[config.mk]
export PLATFORM = asap7
export DESIGN_NAME = asp_mmio_dfh_responder
export DESIGN_NICKNAME = d
export VERILOG_FILES = /design/src/rtl/ofs_asp_pkg.sv /design/src/rtl/asp_pulse_stretch.sv /design/src/rtl/asp_mmio_dfh_responder.sv
export SDC_FILE = /design/constraint.sdc
export NUM_CORES = 1
export LEC_CHECK = 0
export ABC_CLOCK_PERIOD_IN_PS = 485
export BUFFER_PORTS_ARGS = -buffer_cell BUFx2_ASAP7_75t_R
export CAP_MARGIN = 20
export CORE_UTILIZATION = 40
export CORNER = TC
export DETAILED_ROUTE_END_ITERATION = 6
export HOLD_SLACK_MARGIN = 15.0
export SLEW_MARGIN = 20
export SYNTH_ARGS = -nofsm -noshare
export SYNTH_HDL_FRONTEND = slang
export SYNTH_SLANG_ARGS = --single-unit
[constraint.sdc]
# times in ps, capacitances in fF
create_clock -name afu_clk -period 485 [get_ports afu_clk]
set_input_delay 97 -clock afu_clk [delete_from_list [all_inputs] [get_ports afu_clk]]
set_output_delay 97 -clock afu_clk [all_outputs]
set_load 0.5 [all_outputs]
[src/rtl/ofs_asp_pkg.sv]
// +----------------------------------------------------------------------+
// | ofs_asp_pkg: register map, DFH packing and CTRL layout for the ASP    |
// | MMIO responder.                            Revision: 1.0              |
// +----------------------------------------------------------------------+
`default_nettype none

package ofs_asp_pkg;

  localparam logic [3:0] AFU_DFH_TYPE = 4'h1;

  localparam logic [5:0] OFF_DFH     = 6'h00;
  localparam logic [5:0] OFF_GUID_L  = 6'h08;
  localparam logic [5:0] OFF_GUID_H  = 6'h10;
  localparam logic [5:0] OFF_RSVD    = 6'h18;
  localparam logic [5:0] OFF_SCRATCH = 6'h20;
  localparam logic [5:0] OFF_CTRL    = 6'h28;
  localparam logic [5:0] OFF_STATUS  = 6'h30;
  localparam logic [5:0] OFF_ERR     = 6'h38;

  typedef struct packed {
    logic clr_cnt;
    logic soft_rst;
  } ctrl_t;

  function automatic logic [63:0] dfh_pack(input logic [11:0] id, input logic [3:0] rev,
                                           input logic [23:0] next, input logic eol);
    return {AFU_DFH_TYPE, 19'h0, eol, next, rev, id};
  endfunction

endpackage

`default_nettype wire

[src/rtl/asp_pulse_stretch.sv]
// +----------------------------------------------------------------------+
// | asp_pulse_stretch: restartable down-counter producing a CYCLES-long   |
// | high pulse after each start strobe.        Revision: 1.0              |
// +----------------------------------------------------------------------+
`default_nettype none

module asp_pulse_stretch #(
  parameter int CYCLES = 16
) (
  input  logic afu_clk,
  input  logic afu_reset_n,
  input  logic start,
  output logic pulse
);

  localparam int CW = $clog2(CYCLES + 1);

  logic [CW-1:0] count;

  always_ff @(posedge afu_clk or negedge afu_reset_n) begin
    if (!afu_reset_n) begin
      count <= '0;
    end else if (start) begin
      count <= CW'(CYCLES);
    end else if (count != '0) begin
      count <= count - CW'(1);
    end
  end

  assign pulse = (count != '0);

endmodule

`default_nettype wire

[src/rtl/asp_mmio_dfh_responder.sv]
// +----------------------------------------------------------------------+
// | asp_mmio_dfh_responder: fixed-latency 64-bit MMIO responder with DFH, |
// | GUID, scratch, control, counters and error.  Revision: 1.0            |
// +----------------------------------------------------------------------+
`default_nettype none

module asp_mmio_dfh_responder
  import ofs_asp_pkg::*;
#(
  parameter int          ADDR_WIDTH      = 16,
  parameter logic [63:0] GUID_H          = 64'h0,
  parameter logic [63:0] GUID_L          = 64'h0,
  parameter logic [11:0] FEATURE_ID      = 12'h0,
  parameter logic [3:0]  FEATURE_REV     = 4'h0,
  parameter logic [23:0] NEXT_DFH_OFFSET = 24'h0,
  parameter logic        END_OF_LIST     = 1'b1,
  parameter int          SOFT_RST_CYCLES = 16
) (
  input  logic                  afu_clk,
  input  logic                  afu_reset_n,
  input  logic [ADDR_WIDTH-1:0] mmio_address,
  input  logic                  mmio_read,
  input  logic                  mmio_write,
  input  logic [63:0]           mmio_writedata,
  input  logic [7:0]            mmio_byteenable,
  output logic                  mmio_waitrequest,
  output logic [63:0]           mmio_readdata,
  output logic                  mmio_readdatavalid,
  output logic                  soft_reset
);

  logic        rd_acc, wr_acc, hit;
  logic [5:0]  offset;
  ctrl_t       ctrl_wr, ctrl_rd;
  logic        soft_start, clr_cnt, ctrl_hit, err_clr;
  logic [63:0] scratch, rd_mux, data_s1;
  logic [31:0] wr_cnt, rd_cnt;
  logic        err, valid_s1;

  assign rd_acc   = mmio_read  & ~mmio_waitrequest;
  assign wr_acc   = mmio_write & ~mmio_waitrequest;
  assign hit      = (mmio_address >> 3) == '0;
  assign offset   = {mmio_address[2:0], 3'b000};
  assign ctrl_wr  = ctrl_t'(mmio_writedata[1:0]);
  assign ctrl_hit = wr_acc & hit & (offset == OFF_CTRL) & mmio_byteenable[0];

  assign soft_start = ctrl_hit & ctrl_wr.soft_rst;
  assign clr_cnt    = ctrl_hit & ctrl_wr.clr_cnt;
  assign err_clr    = wr_acc & hit & (offset == OFF_ERR) & mmio_byteenable[0] & mmio_writedata[0];

  // Read mux is evaluated in the accept cycle so a read observes pre-write state.
  always_comb begin
    rd_mux           = '0;
    ctrl_rd          = '0;
    ctrl_rd.soft_rst = soft_reset;
    if (hit) begin
      case (offset)
        OFF_DFH:     rd_mux = dfh_pack(FEATURE_ID, FEATURE_REV, NEXT_DFH_OFFSET, END_OF_LIST);
        OFF_GUID_L:  rd_mux = GUID_L;
        OFF_GUID_H:  rd_mux = GUID_H;
        OFF_RSVD:    rd_mux = '0;
        OFF_SCRATCH: rd_mux = scratch;
        OFF_CTRL:    rd_mux = {62'h0, ctrl_rd};
        OFF_STATUS:  rd_mux = {rd_cnt, wr_cnt};
        OFF_ERR:     rd_mux = {63'h0, err};
        default:     rd_mux = '0;
      endcase
    end
  end

  always_ff @(posedge afu_clk or negedge afu_reset_n) begin
    if (!afu_reset_n) begin
      mmio_waitrequest   <= 1'b1;
      scratch            <= '0;
      wr_cnt             <= '0;
      rd_cnt             <= '0;
      err                <= 1'b0;
      valid_s1           <= 1'b0;
      data_s1            <= '0;
      mmio_readdatavalid <= 1'b0;
      mmio_readdata      <= '0;
    end else begin
      mmio_waitrequest <= 1'b0;

      if (wr_acc && hit && offset == OFF_SCRATCH) begin
        for (int b = 0; b < 8; b++) begin
          if (mmio_byteenable[b]) scratch[8*b +: 8] <= mmio_writedata[8*b +: 8];
        end
      end

      if (clr_cnt) begin
        wr_cnt <= '0;
        rd_cnt <= '0;
      end else begin
        if (wr_acc) wr_cnt <= wr_cnt + 32'd1;
        if (rd_acc) rd_cnt <= rd_cnt + 32'd1;
      end

      // A new collision outranks a simultaneous write-1-to-clear.
      if (rd_acc && wr_acc) err <= 1'b1;
      else if (err_clr)     err <= 1'b0;

      valid_s1           <= rd_acc;
      data_s1            <= rd_acc ? rd_mux : '0;
      mmio_readdatavalid <= valid_s1;
      mmio_readdata      <= valid_s1 ? data_s1 : '0;
    end
  end

  asp_pulse_stretch #(
    .CYCLES(SOFT_RST_CYCLES)
  ) u_pulse (
    .afu_clk    (afu_clk),
    .afu_reset_n(afu_reset_n),
    .start      (soft_start),
    .pulse      (soft_reset)
  );

endmodule

`default_nettype wire

==> results of run 1 <==
## cell type report
class / count / area [sq um] / share of cell area
Clock inverter: 1 / 0.0729 / 0.000353
Multi-Input combinational cell: 600 / 60.9 / 0.295
Timing Repair Buffer: 221 / 16.9 / 0.0818
Inverter: 76 / 3.32 / 0.0161
Clock buffer: 59 / 8.92 / 0.0432
Tap cell: 152 / 4.43 / 0.0214
Sequential cell: 265 / 100 / 0.486
Tie cell: 266 / 11.6 / 0.0563
## critical path, delay by kind of cell, from the launching register on
kind,cells,cell delay (ps)
and+or+nand+nor,3,91
DFF,1,75
buffers and inverters,1,27
## power breakdown
group	switching (mW)	internal (mW)	total, mW
combinational	0.113	0.139	0.253
sequential	0.0709	0.535	0.606
clock	0.228	0.343	0.571
## logic make-up (layout without fill, tap and decap cells)
kind of cell / after synthesis / after routing / share of synthesized area
other: 2 / 266 / 0.000514
buffers and inverters: 137 / 357 / 0.0505
xor gates and xnor gates: 41 / 41 / 0.0387
DFF: 265 / 265 / 0.591
and+or+nand+nor: 405 / 405 / 0.214
AOI/OAI and AO/OA: 154 / 154 / 0.105
## per-stage QoR
stage / hold WS [ps] / setup WS (ps)
after floorplan: 53.0 / 163
after global placement: 53.1 / 103
after detailed placement: 53.4 / 101
after CTS: 15.0 / 93.7
after global routing: 15.0 / 83.6
final: 23.8 / 99.8
## path summary, 6_finish.rpt
check                                   start                end  slack, ps
min in group asynchronous         afu_reset_n  mmio_readdata[22]         35
hold reg to reg                   data_s1[27]  mmio_readdata[27]         46
setup reg to reg                    wr_cnt[3]         wr_cnt[23]        109
setup / recovery             u_pulse.count[0]         soft_reset        100
max in group asynchronous         afu_reset_n   mmio_waitrequest        290
hold / removal             mmio_writedata[52]        scratch[52]         24
## state kept, by name, summed over array words and instances, names as in the netlist, 5 cells and up
| register | count |
|---|---|
| rd_cnt | 32 |
| mmio_readdata | 64 |
| scratch | 64 |
| wr_cnt | 32 |
| u_pulse.count | 5 |
| data_s1 | 64 |
## what timing repair did
action,CTS,global route
hold buffers,5,47
endpoints found under the hold margin,60,51
setup buffers,0,0
## placed cells by master (no fill, tap or decap), drive strengths merged
cell       count
AND2          45
AND3          33
AND4           2
AND5           2
AO21          61
AOI21          1
AOI22          1
BUF          280
DFFASRHQN    265
INV           77
NAND2         24
NOR2         193
NOR3           1
OA21          11
OA211          1
OA22          61
OAI21         17
OAI22          1
OR2           16
OR3           47
OR4           26
OR5           16
TIEHI        265
TIELO          1
XNOR2          2
XOR2          39
## layer usage
layer  wire, um  share of wire  track usage
M6            0              0            0
M7            0              0            0
M2         1290           0.39        0.182
M5          137          0.041       0.0240
M3         1590           0.48        0.154
M4          296          0.089       0.0277
==> metrics.md, run 1 <==
| Metric | Value |
|---|---|
| Wire length per cell | `2.02 um` |
| Synth async-reset ratio | `1.00` |
| Overall power | `1.43 mW` |
| Non-filler cells, final | `1640` |
| Worst reg2reg path depth | `5` |
| Core Rows | `76` |
| Post-synth top cells | `DFFASRHQNx1 (265), NOR2x1 (193), INVx1 (76)` |
| Post-synth top area share | `0.591` |
| IO Port Bufs | `158` |
| CTS tree | `built` |
| Synth Instances | `1004` |
| Post-route cell area | `207 sq um` |
| Total GRT Usage | `0.0786` |
| Later-pin clock latency in the skew report | `97 ps` |
| Crit. End Element | `primary output` |
| Chip width | `22.6 um` |
| Initial DRC count | `287` |
| # diodes | `0` |
| Post-synthesis average cell area | `0.169 sq um` |
| Detail Route Antenna Nets | `0` |
| Dominant synthesized flop cell | `DFFASRHQNx1` |
| CTS sink count | `265` |
| Fin crit period | `385 ps` |
| Post-CTS sizing | `0` |
| Via count | `10583` |
| Pleak | `136 nW` |
| Period Utilization, post-route | `0.794` |
| Post-Place Cells | `1526` |
| Clk_skew | `6.63 ps` |
| Routed wire length | `3.31 mm` |
| Fill cells | `2145` |
| Crit start category | `flip-flop` |
| Yosys cell types | `30` |
| Final setup fails | `0` |
| First-pass GRT wire length | `5.14 mm` |
| Max-slew headroom | `0.423` |
| CP Class | `reg -> out` |
| RSZ-0062 raised after global routing | `false` |
| Synth top area cells | `DFFASRHQNx1 (59%), NOR2x1 (9.9%), OA22x2 (5.2%)` |
| Data required, critical path | `388 ps` |
| # IOs | `159` |
| Die Ht | `22.6 um` |
| Hold violation count in the final report | `0` |
| HP Class | `in -> reg` |
| Final core occ | `0.489` |
| Slowest cell on the critical path | `DFFASRHQNx1` |
| Sequential share of the synthesized area | `0.591` |
| Ys Warns | `1` |
| CTS root buffer | `BUFx4` |
| Max-slew violations | `0` |
| Worst-path fanout max | `5` |
| Hold path cells | `2` |
| H-tree depth | `2` |
| Via/cell ratio | `6.45` |
| Largest net degree at the start of global routing | `79` |
| Core area | `422 sq um` |
| Synth Register Bits | `265` |
| Final net count | `1556` |
| Number of global-route vias before repair | `9699` |
| Gr ovfl total | `0` |
| Share of layout cells above drive strength 1 | `0.308` |
| Crit path arrival time | `288 ps` |
| Initial Util | `0.403` |
| Mapped Area | `170 sq um` |
| Clock slew at reported path FFs | `15 ps` |
| Gpl congestion | `0.558` |
| Pre-antenna DRT Iters | `4` |
| Worst stage delay on the critical path | `75 ps` |
| Max cap viols | `0` |
| Most frequent cell after synthesis | `DFFASRHQNx1` |
| Highest clock rate | `2600 MHz` |
| Setup total negative slack | `0 ps` |
| Area post-placement | `193 sq um` |
| Power per cell area | `6920 nW/um^2` |
| Worst path cell trace | `AND3x1 > AND2x2 > NAND2x1 > BUFx2` |
| Maximum vdd drop | `2.37 mV` |
| Worst-margin pin slew | `185 ps` |
| Hpwl dp | `2.24 mm` |
| Synth area leader | `DFFASRHQNx1` |
| Outcome | `complete, no violations` |
| Cts bufs inserted | `34` |
| Buffer depth of the longest clock path | `3` |
| Die area | `512 sq um` |
| Layout area overhead | `21.5%` |
| Drc violations | `0` |
Note: power is estimated with default switching activity, not from simulation.
==> inputs of run 2 (changes only) <==
- ABC_AREA: not set -> 1
- ABC_CLOCK_PERIOD_IN_PS: 485 -> 370
- clock period: 485 -> 370 ps (I/O delays scaled with it)
==> run 2 against run 1 <==
  * Sequential share of layout area down 3.7 points
  * Critical path depth unchanged
  * Non-clock buffer count up 31
  * Highest routed layer unchanged
  * Global-route usage down 0.098 points
==> metrics.md, run 2 <==
| Metric | Value |
|---|---|
| Outcome | `complete, no violations` |
| Worst stage delay on the critical path | `67 ps` |
| Final setup fails | `0` |
| Via count | `11533` |
| Later-pin clock latency in the skew report | `86 ps` |
| Core area | `461 sq um` |
| Hold path cells | `3` |
| Pre-antenna DRT Iters | `4` |
| Initial DRC count | `203` |
| Power per cell area | `8060 nW/um^2` |
| Mapped Area | `188 sq um` |
| Detail Route Antenna Nets | `0` |
| H-tree depth | `1` |
| Via/cell ratio | `6.33` |
| Hold violation count in the final report | `0` |
| Clock slew at reported path FFs | `18 ps` |
| Number of global-route vias before repair | `10708` |
| CTS sink count | `265` |
| Fin crit period | `328 ps` |
| Synth Instances | `1178` |
| RSZ-0062 raised after global routing | `false` |
| Crit. End Element | `primary output` |
| Synth top area cells | `DFFASRHQNx1 (53%), NOR2x1 (9.9%), OAI22x1 (4.8%)` |
| Drc violations | `0` |
| Clk_skew | `8.53 ps` |
| Final net count | `1747` |
| Gpl congestion | `0.551` |
| # diodes | `0` |
| Ys Warns | `1` |
| Most frequent cell after synthesis | `DFFASRHQNx1` |
| Pleak | `158 nW` |
| Worst-margin pin slew | `196 ps` |
| Chip width | `23.7 um` |
| Core Rows | `79` |
| Wire length per cell | `1.98 um` |
| Max-slew headroom | `0.388` |
| Dominant synthesized flop cell | `DFFASRHQNx1` |
| Cts bufs inserted | `16` |
| CTS root buffer | `BUFx8` |
| First-pass GRT wire length | `5.67 mm` |
| CTS tree | `built` |
| Post-synth top cells | `DFFASRHQNx1 (265), NOR2x1 (212), INVx1 (137)` |
| Total GRT Usage | `0.0776` |
| Hpwl dp | `2.63 mm` |
| Post-CTS sizing | `0` |
| Die area | `560 sq um` |
| Maximum vdd drop | `4.86 mV` |
| Worst-path fanout max | `4` |
| Post-synth top area share | `0.535` |
| Layout area overhead | `19.1%` |
| Largest net degree at the start of global routing | `76` |
| Synth area leader | `DFFASRHQNx1` |
| Max-slew violations | `0` |
| Max cap viols | `0` |
| Bufs and invs on worst path | `1` |
| Worst path cell trace | `AND2x2 > AND3x1 > NAND2x1 > BUFx2` |
| Commonest non-fill, non-tap cells in the layout | `DFFASRHQNx1 (265), TIEHIx1 (265), BUFx2 (224), NOR2x1 (212), INVx1 (136)` |
| Slowest cell on the critical path | `DFFASRHQNx1` |
| Gr ovfl total | `0` |
| Top flop regs | `data_s1: 64 flops, mmio_readdata: 64 flops, scratch: 64 flops` |
| Period Utilization, post-route | `0.885` |
| CP Depth | `4` |
| Buffer depth of the longest clock path | `3` |
| HP Class | `in -> reg` |
| Post-synthesis average cell area | `0.159 sq um` |
| Highest clock rate | `3050 MHz` |
| Placement Setup Slack | `44.6 ps` |
| Synth Register Bits | `265` |
| Worst reg2reg path depth | `7` |
| # IOs | `159` |
| Final worst slack | `42.4 ps` |
| Sequential share of the synthesized area | `0.535` |
| IO Port Bufs | `158` |
| Routed wire length | `3.61 mm` |
| Crit path arrival time | `254 ps` |
| Die Ht | `23.7 um` |
| CP delay by family, top | `simple AND/OR/NAND/NOR gates` |
| Share of layout cells above drive strength 1 | `0.279` |
| Crit start category | `flip-flop` |
| Setup total negative slack | `0 ps` |
| Data required, critical path | `296 ps` |
| Synth async-reset ratio | `1.00` |
| Yosys cell types | `39` |
| Initial Util | `0.408` |
| CP Class | `reg -> out` |
run 2: logic make-up after synthesis:
group | synth area share
compound gates | 0.114
xor+xnor | 0.0104
buf+inv | 0.0681
flops | 0.535
other cells | 0.000466
simple gates | 0.272
run 2: where the power goes:
part           switching [mW]  total, mW  internal [mW]
combinational           0.209      0.390          0.181
clock                   0.294      0.653          0.359
sequential             0.0926      0.759          0.667
run 2: final cells by class:
class                   instances  area, sq um
flip-flops and latches        265          100
well taps                     158         4.61
tie cells                     266         11.6
clock inverters                 3        0.292
inverters                     144         6.53
multi-input cells             710         74.5
repair buffers                252         19.4
fillers                      2391          237
clock buffers                  24         6.30
run 2: through the flow:
stage	total power [mW]	instances	hold WS [ps]	area [sq um]	utilization
6_report	1.80	1822	19.6	224	0.486
5_1_grt	1.86	1822	17.3	224	0.486
4_1_cts	1.82	1821	15.5	224	0.485
3_5_place_dp	1.15	1728	53.3	212	0.461
3_3_place_gp	1.15	1728	53.5	212	0.461
2_1_floorplan	1.09	1442	47.3	199	-
run 2: worst register-to-register path, stage by stage, from the launching register on:
cell	delay, ps
DFFASRHQNx1	75
NOR2x1	35
AND3x1	64
NAND3x2	30
NOR2x2	30
NAND2x1	19
AO21x1	29
NOR2x2	11
run 2: timing repair:
item	in CTS	in global routing
setup buffers	0	0
hold endpoints to repair	115	1
hold buffers	66	1
run 2: final timing paths:
kind	slack (ps)	end	start
max	42	soft_reset	u_pulse.count[0]
min	20	err	mmio_write
max reg2reg	56	wr_cnt[23]	wr_cnt[1]
min reg2reg	44	mmio_readdata[60]	data_s1[60]
max in group asynchronous	231	scratch[53]	afu_reset_n
min in group asynchronous	24	wr_cnt[6]	afu_reset_n
run 2: per-layer routing:
layer	global-route usage	vias to the layer above	wire length, um
M6	0	0	0
M5	0.0165	0	112
M4	0.0176	110	266
M7	0	-	0
M3	0.153	488	1720
M2	0.195	6537	1520
M1	-	4398	-
==> inputs of run 3 (changes only) <==
- ABC_AREA: 1 -> not set
- GPL_ROUTABILITY_DRIVEN: not set -> 0
==> run 3 against run 2 <==
  * Die area decreased by 8.7%
  * Worst setup slack got worse by 25 ps
  * Sequential power increased by 2.8%
  * Combinational power about the same
  * Sequential share of layout area increased by 1.8 points
  * Critical path depth unchanged
  * Fmax decreased by 7.0%
  * Critical path type unchanged
==> metrics.md, run 3 (same netlist as run 1, synthesis figures left out) <==
| Metric | Value |
|---|---|
| Hold_ws | `26.8 ps` |
| Final net count | `1667` |
| Wire length per cell | `1.99 um` |
| Bufs and invs on worst path | `1` |
| Multi-input gate area | `61.0 sq um` |
| Worst path cell trace | `AND3x2 > AND2x2 > NAND2x2 > BUFx2` |
| Data required, critical path | `296 ps` |
| Via/cell ratio | `6.34` |
| M3 Use GR | `0.171` |
| Crit. End Element | `primary output` |
| Hold violation count in the final report | `0` |
| Clk_skew | `6.17 ps` |
| Gr ovfl total | `0` |
| Initial Util | `0.403` |
| Total GRT Usage | `0.0836` |
| Pleak | `146 nW` |
| Die Ht | `22.6 um` |
| Number of global-route vias before repair | `10566` |
| Logic gate share of total power | `0.204` |
| Crit path arrival time | `278 ps` |
| H-tree depth | `2` |
| Sw Pwr | `549 uW` |
| Via count | `11105` |
| Layout area overhead | `26.6%` |
| Seq. cell area | `100 sq um` |
| Int Power | `1.35 mW` |
| Fill cells | `2126` |
| # IOs | `159` |
| Period Utilization, post-route | `0.952` |
| Hpwl dp | `2.34 mm` |
| IO Port Bufs | `158` |
| Drc violations | `0` |
| CTS tree | `built` |
| Outcome | `complete, no violations` |
| # diodes | `0` |
| HP Class | `in -> async` |
| Cts bufs inserted | `35` |
| Die area | `512 sq um` |
| Top flop regs | `data_s1: 64 flops, mmio_readdata: 64 flops, scratch: 64 flops` |
| Later-pin clock latency in the skew report | `96 ps` |
| Core area | `422 sq um` |
| Fin crit period | `352 ps` |
| Commonest non-fill, non-tap cells in the layout | `BUFx2 (309), DFFASRHQNx1 (265), TIEHIx1 (265), NOR2x1 (193), INVx1 (76)` |
| Most common cell after layout, fill and taps aside | `BUFx2` |
| Pre-antenna DRT Iters | `3` |
| Share of layout cells above drive strength 1 | `0.357` |
| Power per cell area | `8820 nW/um^2` |
| Worst-margin pin slew | `164 ps` |
| Core Rows | `76` |
| Largest net degree at the start of global routing | `69` |
| Busiest grt layer | `M2` |
| Max-slew headroom | `0.488` |
| Routing usage on M2 | `0.189` |
| CTS root buffer | `BUFx4` |
| Switching Share | `0.289` |
| Initial DRC count | `219` |
| Routed wire length | `3.49 mm` |
| Final setup fails | `0` |
| CTS sink count | `265` |
| Final worst slack | `17.7 ps` |
| Detail Route Antenna Nets | `0` |
| Setup total negative slack | `0 ps` |
| CP delay by family, top | `simple AND/OR/NAND/NOR gates` |
| First-pass GRT wire length | `5.49 mm` |
| Buffer depth of the longest clock path | `3` |
| Crit start category | `flip-flop` |
| Maximum vdd drop | `3.10 mV` |
| Placement Setup Slack | `36.6 ps` |
| RSZ-0062 raised after global routing | `false` |
| Max-slew violations | `0` |
| Slowest cell on the critical path | `DFFASRHQNx1` |
| Overall power | `1.90 mW` |
| Max cap viols | `0` |
| Highest clock rate | `2840 MHz` |
| Reg power frac | `0.411` |
| Clock Power Share | `0.385` |
| Chip width | `22.6 um` |
| Clock slew at reported path FFs | `15 ps` |
| Worst-path fanout max | `5` |
| Worst stage delay on the critical path | `74 ps` |
| M4 global-route usage | `0.0273` |
| CP Class | `reg -> out` |
[run 3: cell count changes in the layout (fill, tap and decap cells not counted), moves of 36 or more]
cell / previous run / this run
NAND2x1: 71 / 23
OAI22x1: 62 / 1
OR3x1: 11 / 47
BUFx2: 224 / 309
OA22x2: 0 / 61
INVx1: 136 / 76
AND2x2: 89 / 45
[run 3: layout make-up]
class                      instances  share of cell area
sequential                       265               0.467
multi-input combinational        600               0.283
timing repair buffer             331               0.119
tie                              266              0.0541
clock buffer                      61              0.0407
tap                              152              0.0206
inverter                          76              0.0154
[run 3: worst reg2reg max path, stage by stage, from the launching register on]
cell and delay (ps):
DFFASRHQNx1 73, OR5x1 52, OR3x1 30, BUFx3 34
OR4x1 64, XOR2x2 42, AND2x2 19
[run 3: worst paths after layout]
check | from | to | slack [ps] | cells past startpoint
worst max-delay path | u_pulse.count[0] | soft_reset | 18 | 4
worst min-delay path | afu_reset_n | mmio_waitrequest | 27 | 4
worst max register to register | wr_cnt[5] | wr_cnt[23] | 35 | 6
min in group afu_clk | mmio_address[1] | data_s1[0] | 29 | 4
worst min register to register | data_s1[29] | mmio_readdata[29] | 49 | 1
max in group asynchronous | afu_reset_n | wr_cnt[24] | 223 | 7
[run 3: layer usage]
metal,vias up,part of all wire,wire length [um]
M7,-,0,0
M6,0,0,0
M5,0,0.038,131
M4,127,0.086,300
M3,563,0.50,1730
M2,6235,0.38,1330
M1,4180,-,-
[run 3: through the flow]
step	cell area (sq um)	utilization	cells
2_1_floorplan	182	-	1268
3_3_place_gp	196	0.464	1552
3_5_place_dp	196	0.464	1552
4_1_cts	214	0.507	1742
5_1_grt	215	0.510	1751
6_report	215	0.510	1751
[run 3: power by group through the flow]
| stage | Sequential (mW) | Combinational (mW) | Clock [mW] |
|---|---|---|---|
| floorplan | 0.790 | 0.271 | 0 |
| global placement | 0.791 | 0.355 | 0 |
| detailed placement | 0.792 | 0.359 | 0 |
| CTS | 0.779 | 0.382 | 0.744 |
| finish | 0.780 | 0.388 | 0.731 |
| global route | 0.785 | 0.407 | 0.774 |
[run 3: timing repair]
item	in CTS	in global routing
hold endpoints to repair	116	7
resized for setup	0	2
setup buffers	0	0
hold buffers	129	7
setup endpoints to repair	0	1
